===== config.mk =====
export PLATFORM = asap7
export DESIGN_NAME = vga_timing_gen
export DESIGN_NICKNAME = d
export VERILOG_FILES = /design/src/rtl/vga_timing_gen.sv
export SDC_FILE = /design/constraint.sdc
export NUM_CORES = 1
export LEC_CHECK = 0
export ABC_AREA = 0
export BUFFER_PORTS_ARGS = -buffer_cell BUFx2_ASAP7_75t_R
export CAP_MARGIN = 10
export CORE_MARGIN = 1.5
export CORE_UTILIZATION = 49
export CORNER = BC
export DETAILED_ROUTE_END_ITERATION = 8
export PLACE_DENSITY = 0.78
export SLEW_MARGIN = 20
export SYNTH_ARGS = -nofsm -noshare
export SYNTH_HDL_FRONTEND = slang
export SYNTH_SLANG_ARGS = --single-unit

===== constraint.sdc =====
# times in ps, capacitances in fF
create_clock -name clk -period 280 [get_ports clk]
set_input_delay 56 -clock clk [delete_from_list [all_inputs] [get_ports clk]]
set_output_delay 56 -clock clk [all_outputs]
set_load 2 [all_outputs]

===== src/rtl/vga_timing_gen.sv =====
// 640x480@60Hz VGA scan timing: pixel-rate enable, h/v scan counters, registered syncs.
// Optional VGA_REFRESH_TICK_EN adds refr_tick, a once-per-frame pulse at the start of vertical blank.
module vga_timing_gen #(
  parameter int unsigned TICK_DIV = 4,
  parameter int unsigned H_DISP   = 640,
  parameter int unsigned H_FP     = 16,
  parameter int unsigned H_SYNC   = 96,
  parameter int unsigned H_BP     = 48,
  parameter int unsigned V_DISP   = 480,
  parameter int unsigned V_FP     = 10,
  parameter int unsigned V_SYNC   = 2,
  parameter int unsigned V_BP     = 33
) (
  input  logic       clk,
  input  logic       rst,
  output logic       hsync,
  output logic       vsync,
  output logic       video_on,
  output logic       p_tick,
  output logic [9:0] pixel_x,
`ifdef VGA_REFRESH_TICK_EN
  output logic [9:0] pixel_y,
  output logic       refr_tick
`else
  output logic [9:0] pixel_y
`endif
);

  localparam int unsigned DW = $clog2(TICK_DIV);
  localparam logic [DW-1:0] DIV_MAX = DW'(TICK_DIV - 1);

  localparam logic [9:0] H_MAX    = 10'(H_DISP + H_FP + H_SYNC + H_BP - 1);
  localparam logic [9:0] V_MAX    = 10'(V_DISP + V_FP + V_SYNC + V_BP - 1);
  localparam logic [9:0] H_VIS    = 10'(H_DISP);
  localparam logic [9:0] V_VIS    = 10'(V_DISP);
  localparam logic [9:0] HS_FIRST = 10'(H_DISP + H_FP);
  localparam logic [9:0] HS_LAST  = 10'(H_DISP + H_FP + H_SYNC - 1);
  localparam logic [9:0] VS_FIRST = 10'(V_DISP + V_FP);
  localparam logic [9:0] VS_LAST  = 10'(V_DISP + V_FP + V_SYNC - 1);

  logic [DW-1:0] r_div_cnt;
  logic [9:0]    r_h_cnt;
  logic [9:0]    r_v_cnt;
  logic          r_hsync;
  logic          r_vsync;
  logic [9:0]    w_h_next;
  logic [9:0]    w_v_next;
  logic          w_p_tick;
  logic          w_h_wrap;

  assign w_p_tick = (r_div_cnt == DIV_MAX);
  assign w_h_wrap = (r_h_cnt == H_MAX);

  always_comb begin
    w_h_next = r_h_cnt;
    w_v_next = r_v_cnt;
    if (w_p_tick) begin
      if (w_h_wrap) begin
        w_h_next = '0;
        w_v_next = (r_v_cnt == V_MAX) ? '0 : r_v_cnt + 10'd1;
      end else begin
        w_h_next = r_h_cnt + 10'd1;
      end
    end
  end

  // Syncs decode the next counter values so they line up with pixel_x/pixel_y.
  always_ff @(posedge clk or negedge rst) begin
    if (!rst) begin
      r_div_cnt <= '0;
      r_h_cnt   <= '0;
      r_v_cnt   <= '0;
      r_hsync   <= 1'b1;
      r_vsync   <= 1'b1;
    end else begin
      r_div_cnt <= w_p_tick ? '0 : r_div_cnt + 1'b1;
      r_h_cnt   <= w_h_next;
      r_v_cnt   <= w_v_next;
      r_hsync   <= !((w_h_next >= HS_FIRST) && (w_h_next <= HS_LAST));
      r_vsync   <= !((w_v_next >= VS_FIRST) && (w_v_next <= VS_LAST));
    end
  end

  assign p_tick   = w_p_tick;
  assign hsync    = r_hsync;
  assign vsync    = r_vsync;
  assign pixel_x  = r_h_cnt;
  assign pixel_y  = r_v_cnt;
  assign video_on = (r_h_cnt < H_VIS) && (r_v_cnt < V_VIS);

`ifdef VGA_REFRESH_TICK_EN
  // Pulses on the tick that moves the scan from the last visible line into blanking.
  assign refr_tick = w_p_tick && w_h_wrap && (r_v_cnt == V_VIS - 10'd1);
`endif

endmodule

===== asap7_excerpts/config.mk =====
# Some lines of asap7/config.mk
# The design's config.mk overrides what is set with ?=.
export DONT_USE_CELLS          = *x1p*_ASAP7* *xp*_ASAP7*
export DONT_USE_CELLS          += SDF* ICG*
export IO_PLACER_H             ?= M4
export IO_PLACER_V             ?= M5
export MIN_ROUTING_LAYER       ?= M2
export MIN_CLK_ROUTING_LAYER   ?= M4
export MAX_ROUTING_LAYER       ?= M7

===== asap7_excerpts/tech.lef =====
# Some lines of asap7/lef/asap7_tech_1x_201209.lef
LAYER M1
  TYPE ROUTING ;
  DIRECTION VERTICAL ;
  PITCH 0.036 ;
  WIDTH 0.018 ;
END M1
LAYER M2
  TYPE ROUTING ;
  DIRECTION HORIZONTAL ;
  WIDTH 0.018 ;
  PITCH 0.045 0.036 ;
END M2
LAYER M3
  TYPE ROUTING ;
  DIRECTION VERTICAL ;
  PITCH 0.036 ;
  WIDTH 0.018 ;
END M3
LAYER M4
  TYPE ROUTING ;
  DIRECTION HORIZONTAL ;
  PITCH 0.048 ;
  WIDTH 0.024 ;
END M4
LAYER M5
  TYPE ROUTING ;
  DIRECTION VERTICAL ;
  PITCH 0.048 ;
  WIDTH 0.024 ;
END M5
LAYER M6
  TYPE ROUTING ;
  DIRECTION HORIZONTAL ;
  PITCH 0.064 ;
  WIDTH 0.032 ;
END M6
LAYER M7
  TYPE ROUTING ;
  DIRECTION VERTICAL ;
  PITCH 0.064 ;
  WIDTH 0.032 ;
  TYPE ROUTING ;
  DIRECTION VERTICAL ;
END M7
# Some lines of asap7/lef/asap7sc7p5t_28_R_1x_220121a.lef
SITE asap7sc7p5t
  CLASS CORE ;
  SIZE 0.054 BY 0.270 ;
END asap7sc7p5t

===== asap7_excerpts/setRC.tcl =====
# Some lines of asap7/setRC.tcl
# Resistance in kohm and capacitance in fF, per um of wire. Final timing uses extracted values instead.
set_layer_rc -layer M2 -resistance 4.62311E-02 -capacitance 1.84542E-01
set_layer_rc -layer M3 -resistance 3.63251E-02 -capacitance 1.53955E-01
set_layer_rc -layer M4 -resistance 2.03083E-02 -capacitance 1.89434E-01
set_layer_rc -layer M5 -resistance 1.93005E-02 -capacitance 1.71593E-01
set_layer_rc -layer M6 -resistance 1.18619E-02 -capacitance 1.76146E-01
set_layer_rc -layer M7 -resistance 1.25311E-02 -capacitance 1.47030E-01
set_wire_rc -signal -resistance 3.23151E-02 -capacitance 1.73323E-01
set_wire_rc -clock -resistance 5.13971E-02 -capacitance 1.44549E-01

===== asap7_excerpts/cells.lib =====
/* Excerpt of the cell library that the flow read, with its values unchanged. Cells: for some kinds
   of gate, the type with the most total area after synthesis of run 1. It also covers part of the
   worst setup path after synthesis of run 1. Some of that path's arcs have their delay table, with
   only the index points near the path's slews and loads. Of an arc's conditions, only those that
   set its delay on the path are kept. Further tables are examples, with their first few index
   points only. Units and nominal conditions, the same in each file, are given once. Other cells,
   attributes and tables are omitted. */
/* asap7/lib/NLDM/asap7sc7p5t_INVBUF_RVT_FF_nldm_220122.lib.gz */
library (asap7sc7p5t_INVBUF_RVT_FF_nldm_211120) {
  delay_model : table_lookup;
  capacitive_load_unit (1,ff);
  leakage_power_unit : "1pW";
  time_unit : "1ps";
  voltage_unit : "1V";
  nom_temperature : 0;
  nom_voltage : 0.77;
  operating_conditions (PVT_0P77V_0C) {
    process : 1;
    temperature : 0;
    voltage : 0.77;
  }
  cell (INVx1_ASAP7_75t_R) {
    area : 0.04374;
    leakage_power () {
      value : 32.6162;
    }
    pin (Y) {
      direction : output;
      function : "!A";
      max_capacitance : 46.08;
    }
    pin (A) {
      direction : input;
      capacitance : 0.683716;
    }
  }
}
/* asap7/lib/NLDM/asap7sc7p5t_OA_RVT_FF_nldm_211120.lib.gz */
library (asap7sc7p5t_OA_RVT_FF_nldm_211120) {
  lu_table_template (delay_template_7x7_x1) {
    variable_1 : input_net_transition;
    variable_2 : total_output_net_capacitance;
  }
  cell (OA211x2_ASAP7_75t_R) {
    area : 0.11664;
    pin (Y) {
      direction : output;
      function : "(A1 * B * C) + (A2 * B * C)";
      max_capacitance : 92.16;
      timing () {
        related_pin : "C";
        timing_sense : positive_unate;
        timing_type : combinational;
        when : "(A1 * A2 * B)";
        cell_fall (delay_template_7x7_x1) {
          index_1 ("20, 40");
          index_2 ("1.44, 2.88, 5.76");
          values ( \
            "31.9513, 34.8739, 39.486", \
            "39.046, 41.9706, 46.5695" \
          );
        }
      }
    }
    pin (A1) {
      direction : input;
      capacitance : 0.541166;
    }
    pin (A2) {
      direction : input;
      capacitance : 0.570419;
    }
    pin (B) {
      direction : input;
      capacitance : 0.437017;
    }
    pin (C) {
      direction : input;
      capacitance : 0.447261;
    }
  }
}
/* asap7/lib/NLDM/asap7sc7p5t_SIMPLE_RVT_FF_nldm_211120.lib.gz */
library (asap7sc7p5t_SIMPLE_RVT_FF_nldm_250407) {
  lu_table_template (delay_template_7x7) {
    variable_1 : input_net_transition;
    variable_2 : total_output_net_capacitance;
  }
  power_lut_template (power_template_7x7) {
    variable_1 : input_transition_time;
    variable_2 : total_output_net_capacitance;
  }
  cell (AND3x1_ASAP7_75t_R) {
    area : 0.08748;
    cell_leakage_power : 64.4823;
    leakage_power () {
      value : 64.4823;
    }
    pin (Y) {
      direction : output;
      function : "(A * B * C)";
      max_capacitance : 46.08;
    }
    pin (A) {
      direction : input;
      capacitance : 0.653322;
    }
    pin (B) {
      direction : input;
      capacitance : 0.612447;
    }
    pin (C) {
      direction : input;
      capacitance : 0.645417;
    }
  }
  cell (OR4x1_ASAP7_75t_R) {
    area : 0.10206;
    pin (Y) {
      direction : output;
      function : "(A) + (B) + (C) + (D)";
      max_capacitance : 46.08;
      timing () {
        related_pin : "A";
        timing_sense : positive_unate;
        timing_type : combinational;
        cell_fall (delay_template_7x7) {
          index_1 ("20, 40, 80");
          index_2 ("1.44, 2.88, 5.76");
          values ( \
            "28.3186, 33.0125, 40.9382", \
            "33.297, 38.0753, 46.0905", \
            "40.5978, 45.3613, 53.4889" \
          );
        }
      }
    }
    pin (A) {
      direction : input;
      capacitance : 0.65693;
    }
    pin (B) {
      direction : input;
      capacitance : 0.613645;
    }
    pin (C) {
      direction : input;
      capacitance : 0.612334;
    }
    pin (D) {
      direction : input;
      capacitance : 0.630443;
    }
  }
  cell (OR5x1_ASAP7_75t_R) {
    area : 0.11664;
    cell_leakage_power : 60.5018;
    leakage_power () {
      value : 60.5018;
    }
    pin (Y) {
      direction : output;
      function : "(A) + (B) + (C) + (D) + (E)";
      max_capacitance : 46.08;
    }
    pin (A) {
      direction : input;
      capacitance : 0.56734;
    }
    pin (B) {
      direction : input;
      capacitance : 0.522478;
    }
    pin (C) {
      direction : input;
      capacitance : 0.520474;
    }
    pin (D) {
      direction : input;
      capacitance : 0.52088;
    }
    pin (E) {
      direction : input;
      capacitance : 0.561649;
    }
  }
  cell (OR5x2_ASAP7_75t_R) {
    area : 0.13122;
    pin (Y) {
      direction : output;
      function : "(A) + (B) + (C) + (D) + (E)";
      max_capacitance : 92.16;
      timing () {
        related_pin : "C";
        timing_sense : positive_unate;
        timing_type : combinational;
        cell_fall (delay_template_7x7) {
          index_1 ("20, 40, 80");
          index_2 ("2.88, 5.76");
          values ( \
            "43.3078, 49.0328", \
            "46.8113, 52.5335", \
            "52.6696, 58.5175" \
          );
        }
      }
    }
    pin (A) {
      direction : input;
      capacitance : 0.567263;
    }
    pin (B) {
      direction : input;
      capacitance : 0.522543;
    }
    pin (C) {
      direction : input;
      capacitance : 0.520554;
    }
    pin (D) {
      direction : input;
      capacitance : 0.52043;
    }
    pin (E) {
      direction : input;
      capacitance : 0.562403;
    }
  }
  cell (XNOR2x2_ASAP7_75t_R) {
    area : 0.16038;
    cell_leakage_power : 154.365;
    leakage_power () {
      value : 154.365;
    }
    pin (Y) {
      direction : output;
      function : "(A * B) + (!A * !B)";
      max_capacitance : 92.16;
      internal_power () {
        related_pin : "B";
        rise_power (power_template_7x7) {
          index_1 ("5, 10, 20");
          index_2 ("1.44, 2.88, 5.76");
          values ( \
            "1.28126, 1.30148, 1.31864", \
            "1.26902, 1.28803, 1.30624", \
            "1.2616, 1.28099, 1.29937" \
          );
        }
      }
    }
    pin (A) {
      direction : input;
      capacitance : 1.08224;
    }
    pin (B) {
      direction : input;
      capacitance : 1.01434;
    }
  }
}
/* asap7/lib/NLDM/asap7sc7p5t_SEQ_RVT_FF_nldm_220123.lib */
library (asap7sc7p5t_SEQ_RVT_FF_nldm_220123) {
  lu_table_template (delay_template_7x7) {
    variable_1 : input_net_transition;
    variable_2 : total_output_net_capacitance;
  }
  power_lut_template (passive_power_template_7x1) {
    variable_1 : input_transition_time;
  }
  cell (DFFASRHQNx1_ASAP7_75t_R) {
    area : 0.37908;
    leakage_power () {
      value : 190.671;
    }
    pin (QN) {
      direction : output;
      function : "IQN";
      max_capacitance : 46.08;
      timing () {
        related_pin : "CLK";
        timing_sense : non_unate;
        timing_type : rising_edge;
        cell_fall (delay_template_7x7) {
          index_1 ("5, 10, 20");
          index_2 ("1.44, 2.88, 5.76");
          values ( \
            "40.4407, 46.7566, 56.3899", \
            "41.9779, 48.2945, 57.9249", \
            "44.7739, 51.0991, 60.73" \
          );
        }
      }
    }
    pin (CLK) {
      direction : input;
      capacitance : 0.503152;
      internal_power () {
        when : "(!D * !RESETN * !SETN * !QN)";
        rise_power (passive_power_template_7x1) {
          index_1 ("5, 10");
          values ( \
            "0.3345, 0.32966" \
          );
        }
      }
    }
    pin (D) {
      direction : input;
      capacitance : 0.623429;
    }
    pin (RESETN) {
      direction : input;
      capacitance : 0.802909;
    }
    pin (SETN) {
      direction : input;
      capacitance : 1.16446;
    }
    ff (IQN,IQNN) {
      clear : "!SETN";
      clocked_on : "CLK";
      next_state : "!D";
      preset : "!RESETN";
    }
  }
}

### The excerpt's cells in the synthesized netlist of run 1

Cells by type
* DFFASRHQNx1: number 24, area of all instances 9.098 µm²
* XNOR2x2: number 11, area of all instances 1.764 µm²
* INVx1: number 24, area of all instances 1.050 µm²
* OR5x1: number 8, area of all instances 0.933 µm²
* AND3x1: number 6, area of all instances 0.525 µm²
* OR4x1: number 5, area of all instances 0.510 µm²
* OA211x2: number 2, area of all instances 0.233 µm²
* OR5x2: number 1, area of all instances 0.131 µm²
* other types (15): number 45, area of all instances 4.564 µm²
* all cells: number 126, area of all instances 18.808 µm²

### Cell delays on the worst setup path before layout of run 1

Ideal clock, no wire load.

* kind: register to register
* clock arrival at the launching flip-flop: 0.0 ps

Arc by arc
* DFFASRHQNx1: arc CLK to QN, edge in and out rise to fall, input transition 0.0 ps, fanout 6, output load 4.57 fF, cell delay 50.9 ps
* OR3x1: arc C to Y, edge in and out fall to fall, input transition 34.8 ps, fanout 7, output load 5.40 fF, cell delay 37.7 ps
* OR4x1: arc A to Y, edge in and out fall to fall, input transition 31.1 ps, fanout 5, output load 3.42 fF, cell delay 37.3 ps
* OR5x2: arc C to Y, edge in and out fall to fall, input transition 23.6 ps, fanout 5, output load 3.77 fF, cell delay 45.7 ps
* OA211x2: arc C to Y, edge in and out fall to fall, input transition 20.4 ps, fanout 1, output load 0.61 fF, cell delay 30.4 ps
* OR4x1: arc B to Y, edge in and out fall to fall, input transition 9.2 ps, fanout 1, output load 0.62 fF, cell delay 24.1 ps

* arrival time: 226.2 ps
* data required time: 274.0 ps
* path slack: 47.9 ps

==> results of run 1 <==
[synthesized netlist by cell type, drive strengths merged]
| master | number |
|---|---|
| INV | 24 |
| OR2 | 6 |
| DFFASRHQN | 24 |
| AOI21 | 1 |
| OAI21 | 4 |
| XOR2 | 2 |
| OR3 | 9 |
| OA211 | 2 |
| XNOR2 | 11 |
| AO21 | 3 |
| AO211 | 1 |
| NOR2 | 3 |
| NAND2 | 3 |
| NAND3 | 3 |
| TIEHI | 1 |
| OR5 | 9 |
| AND2 | 3 |
| OR4 | 6 |
| AND3 | 6 |
| OA21 | 2 |
| BUF | 3 |
[sequential cells by signal (all words and copies together), names as in the netlist]
| register | count |
|---|---|
| hsync | 1 |
| pixel_x | 10 |
| r_div_cnt | 2 |
| vsync | 1 |
| pixel_y | 10 |
[report_power, final]
group / internal (W) / leakage (nW) / switching (W)
combinational: 0.000000262 / 8.87 / 0.00000552
clock: 0.0000148 / 0.130 / 0.0000362
sequential: 0.0000780 / 2.55 / 0
total: 0.0000930 / 11.6 / 0.0000417
[final cells by class]
class	instances	area, sq um	area share (%)
Clock buffer	3	0.2187	0.9542
Inverter	24	1.050	4.580
Multi-Input combinational cell	74	8.398	36.64
Sequential cell	24	9.098	39.69
Tap cell	44	1.283	5.598
Tie cell	24	1.050	4.580
Timing Repair Buffer	25	1.823	7.952
[cells by family after synthesis]
family,share of synthesized area (%)
AOI/OAI and AO/OA,8.062
DFF,48.37
and+or+nand+nor,25.50
other,0.2326
buffers and inverters,6.744
xor gates and xnor gates,11.09
[worst paths after layout]
| kind | startpoint | slack, ps | depth (start not counted) | endpoint |
|---|---|---|---|---|
| min in group clk | r_div_cnt[0]$_DFF_PN0_ | 44 | 0 | r_div_cnt[0]$_DFF_PN0_ |
| setup / recovery | r_div_cnt[0]$_DFF_PN0_ | 32 | 5 | vsync$_DFF_PN1_ |
| setup reg to reg | r_div_cnt[0]$_DFF_PN0_ | 32 | 5 | vsync$_DFF_PN1_ |
| hold / removal | rst | 28 | 1 | pixel_x[7]$_DFF_PN0_ |
| hold reg to reg | r_div_cnt[0]$_DFF_PN0_ | 44 | 0 | r_div_cnt[0]$_DFF_PN0_ |
| max in group asynchronous | rst | 214 | 1 | vsync$_DFF_PN1_ |
[worst max-delay path, stage by stage, from the launching register on]
cell	delay, ps
DFFASRHQNx1	60
OR3x1	40
OR4x1	40
OR5x2	48
OA211x2	32
OR4x1	25
[layer usage]
| metal | vias to the layer above | wire length (microns) | share of wire (%) | track usage (%) |
|---|---|---|---|---|
| M6 | 0 | 0 | 0 | 0 |
| M2 | 718 | 128 | 39 | 10.96 |
| M4 | 16 | 33 | 10 | 2.362 |
| M1 | 495 | - | - | - |
| M3 | 68 | 160 | 48 | 9.170 |
| M7 | - | 0 | 0 | 0 |
| M5 | 0 | 9 | 2.7 | 1.273 |
[through the flow]
step                std cells  hold slack [ps]
floorplan                 149            30.21
global placement          215            45.17
detailed placement        215            47.12
CTS                       218            29.31
global route              218            28.15
finish                    218            27.55
==> impl_metrics.toml, run 1 <==
[outcome]
run_status = "finished clean"

[placement]
dp_worst_setup_slack_ps = 37.62
hpwl_microns = 268.2
io_buffers = 25
placed_cell_area_sq_um = 22.70
routabilityCongestion = 0.4866

[global_routing]
grt-ovfl-total = 0
grt_use_total_pct = 4.853
via_count_of_the_first_global_routing_pass = 1187
maximum_number_of_pins_on_one_net_before_global_route_repair = 25
wire_length_of_the_first_global_routing_pass_microns = 552

[setup_path]
critical_path_fanouts_max = 7
timing.critical_path.from_type = "flop"
crit_path_required_time_ps = 312
worst-setup-path-type = "reg2reg"
worst_ep_arrival_time_ps = 280
kind_of_capture_point_of_the_worst_setup_path = "flop"

[floorplan]
die_width_microns = 9.195
io-pin-count = 26
row_count = 22
die_area_sq_um = 84.55
fp.coreArea_sq_um = 36.57
fp.dieH_microns = 9.195
floorplan.initialDensity_pct = 51.43

[sta]
final.setup_skew_ps = 3.131
min_period_ps = 247.9
setup-tns-final_ps = 0
worst_slew_margin_relative_to_its_limit_pct = 75.04
timing_worst_slew_pin_value_ps = 79.88
timing_hold_violations_final = 0
timing.final.setup_violations = 0
final_slew_viol_count = 0
maximum_clock_rate_mhz = 4034
timing.final.crit_share_pct = 88.54
crit_path_setup_slack_layout_ps = 32.08
grt_setup_unrepaired = "no"

[clock_network]
tritoncts.num_buffers = 3
number_of_buffers_added_for_setup_after_cts = 0
clock_tree.buffer_depth = 2
htree_num_levels = 1
clkSlewWorstSetupHoldPaths_ps = 28
clkSinkCount = 24
tritoncts_clock_tree = "built"
cts-root-buf = "BUFx2"
postCtsResizedCells = 0
cts_hold_buf = 0
worstSkewPairLatency_ps = 35

[logic_synthesis]
syn_area_per_cell_sq_um = 0.1493
synthDistinctLibCells = 23
synth.ff_latch_count = 24
syn-instance-count = 126
ys.warnings.count = 1
synth_top_cells_by_area = "DFFASRHQNx1 (48%), XNOR2x2 (9.4%), INVx1 (5.6%), OR5x1 (5.0%), OR3x1 (4.2%)"
synth_top_cell_area_share_pct = 48.37
syn-cell-area_sq_um = 18.81
share_of_synthesized_area_occupied_by_flip_flops_and_latches_pct = 48.37
synth_top_cell_by_area = "DFFASRHQNx1"

[power_and_ir_drop]
power_w = 0.0001347
power-per-cell-area_nw_per_um2 = 5876
cellLeakagePower_nw = 11.55
vdd_drop_max_uv = 2557

[final_layout]
num_antenna_cells = 0
finalInstanceArea_sq_um = 22.92
num-nets-final = 178
final_util_pct = 62.68
most-common-layout-cells = "BUFx2 (28), INVx1 (24), DFFASRHQNx1 (24), TIEHIx1 (24), XNOR2x2 (11)"
leading_cell_type_in_the_layout_fill_and_taps_excluded = "BUFx2"
nFillCells = 203
post_route_cells_drive_above_1_share_pct = 32.76
area_delta_synth_final_pct = 21.86

[drt]
routed-via-count = 1297
postRouteWirelength_microns = 331
route.detailed.drc = 0
drt-initial-drc-count = 56
drt_pass1_iterations = 4
antenna_left = 0
avgViaCountPerCell = 5.950
drt-wirelength-per-cell_microns = 1.518

[hold_path]
min-delay-path-class = "in2async"

[job]
max_cap_violations = 0
Power figures use the tool's default switching activity.
==> inputs of run 2 (changes only) <==
Settings changed: MAX_ROUTING_LAYER set to M5.
==> run 2 against run 1 <==
Sequential cell count did not move. Worst setup slack got worse by 0.63 ps. Highest routed layer unchanged. Design area did not move. Clock skew fell by 0.36 ps. Critical endpoint unchanged.
==> impl_metrics.toml, run 2 (synthesized netlist as in run 1, its figures left out) <==
[clock_network]
tritoncts_clock_tree = "built"
number_of_buffers_added_for_setup_after_cts = 0
tritoncts.num_buffers = 3
cts_hold_buf = 0
cts-root-buf = "BUFx2"
postCtsResizedCells = 0
worstSkewPairLatency_ps = 35
clkSinkCount = 24
clkSlewWorstSetupHoldPaths_ps = 27
htree_num_levels = 1
clock_tree.buffer_depth = 2

[sta]
min_period_ps = 248.6
final_slew_viol_count = 0
final.setup_skew_ps = 2.767
timing.final.setup_violations = 0
setup-tns-final_ps = 0
timing_hold_violations_final = 0
maximum_clock_rate_mhz = 4023
timing_worst_slew_pin_value_ps = 78.56
worst_slew_margin_relative_to_its_limit_pct = 75.45
grt_setup_unrepaired = "no"
timing.final.crit_share_pct = 88.77

[outcome]
run_status = "finished clean"

[floorplan]
fp.coreArea_sq_um = 36.57
row_count = 22
io-pin-count = 26
die_area_sq_um = 84.55
fp.dieH_microns = 9.195
floorplan.initialDensity_pct = 51.43
die_width_microns = 9.195

[setup_path]
cp_top_family = "simple AND/OR/NAND/NOR gates"
critPathMostFrequentCell = "OR4x1"
kind_of_capture_point_of_the_worst_setup_path = "flop"
worstPathCellList = "OR3x1 -> OR4x1 -> OR5x2 -> OA211x2 -> OR4x1"
cp.buffers_inverters = 0
crit_path_required_time_ps = 312
reg2reg_start = "r_div_cnt[0]$_DFF_PN0_"
timing.critical_path.from_type = "flop"
timing.rr.end = "vsync$_DFF_PN1_"
worst_ep_arrival_time_ps = 280
critPathMaxStageDelay_ps = 61
worst_reg_to_reg_setup_slack_ps = 31
worst-setup-path-type = "reg2reg"
rr_worst_depth = 5
critical_path_fanouts_max = 7
crit_slowest_cell = "DFFASRHQNx1"

[final_layout]
area_delta_synth_final_pct = 21.86
final_util_pct = 62.68
num_antenna_cells = 0
leading_cell_type_in_the_layout_fill_and_taps_excluded = "BUFx2"
most-common-layout-cells = "BUFx2 (28), INVx1 (24), DFFASRHQNx1 (24), TIEHIx1 (24), XNOR2x2 (11)"
nFillCells = 188
finalInstanceArea_sq_um = 22.92
num-nets-final = 178
post_route_cells_drive_above_1_share_pct = 32.76

[drt]
postRouteWirelength_microns = 335
drt-wirelength-per-cell_microns = 1.537
drt_pass1_iterations = 2
route.detailed.drc = 0
avgViaCountPerCell = 5.849
routed-via-count = 1275
m4_wirelength_microns = 23
detailroute.wirelength.m3_microns = 156
drt-initial-drc-count = 55
antenna_left = 0
wl_m2_microns = 140

[global_routing]
grt_use_total_pct = 6.456
maximum_number_of_pins_on_one_net_before_global_route_repair = 25
wire_length_of_the_first_global_routing_pass_microns = 553
via_count_of_the_first_global_routing_pass = 1181
grt-ovfl-total = 0

[placement]
routabilityCongestion = 0.5414
hpwl_microns = 269.7
placed_cell_area_sq_um = 22.70
io_buffers = 25

[job]
max_cap_violations = 0

[power_and_ir_drop]
power_w = 0.0001335
vdd_drop_max_uv = 2254
cellLeakagePower_nw = 11.55
power-per-cell-area_nw_per_um2 = 5825

[hold_path]
min-delay-path-class = "in2async"
-- run 2: cell counts in the layout (fill, tap and decap cells not counted) --
No cell type changed its count.
-- run 2: final cells by class --
| cell class | count | area (sq um) | area share [%] |
|---|---|---|---|
| clock buffers | 3 | 0.2187 | 0.9542 |
| tie cells | 24 | 1.050 | 4.580 |
| flip-flops and latches | 24 | 9.098 | 39.69 |
| well taps | 44 | 1.283 | 5.598 |
| inverters | 24 | 1.050 | 4.580 |
| repair buffers | 25 | 1.823 | 7.952 |
| multi-input cells | 74 | 8.398 | 36.64 |
-- run 2: per-layer routing --
metal  share of wire, %  GRT usage (%)
M7                    0              -
M6                    0              -
M5                  4.2          1.860
M4                  6.9          1.512
M3                   47          8.988
M2                   42          11.94
-- run 2: worst max-delay path by stage --
stage | start | end | depth (start not counted)
after global routing | r_div_cnt[0]$_DFF_PN0_ | vsync$_DFF_PN1_ | 5
after detailed placement | r_div_cnt[0]$_DFF_PN0_ | vsync$_DFF_PN1_ | 5
after global placement | r_div_cnt[0]$_DFF_PN0_ | vsync$_DFF_PN1_ | 5
after floorplan | r_div_cnt[0]$_DFF_PN0_ | vsync$_DFF_PN1_ | 5
after CTS | r_div_cnt[0]$_DFF_PN0_ | vsync$_DFF_PN1_ | 5
final | r_div_cnt[0]$_DFF_PN0_ | vsync$_DFF_PN1_ | 5
-- run 2: metrics by stage --
stage | hold slack (ps) | instances | setup WS [ps]
after floorplan | 30.21 | 149 | 47.85
after global placement | 45.19 | 215 | 41.37
after detailed placement | 48.67 | 215 | 36.82
after CTS | 29.08 | 218 | 33.02
after global routing | 28.00 | 218 | 26.78
final | 28.52 | 218 | 31.45
-- run 2: worst register-to-register path, stage by stage, from the launching register on --
cell and delay [ps]:
DFFASRHQNx1 61, OR3x1 41, OR4x1 40, OR5x2 48, OA211x2 32, OR4x1 25
-- run 2: power by group --
part	internal [W]	total [W]	leakage (nW)	switching (W)
registers	0.0000780	0.0000780	2.55	0
clock network	0.0000147	0.0000498	0.130	0.0000350
logic	0.000000262	0.00000577	8.87	0.00000550
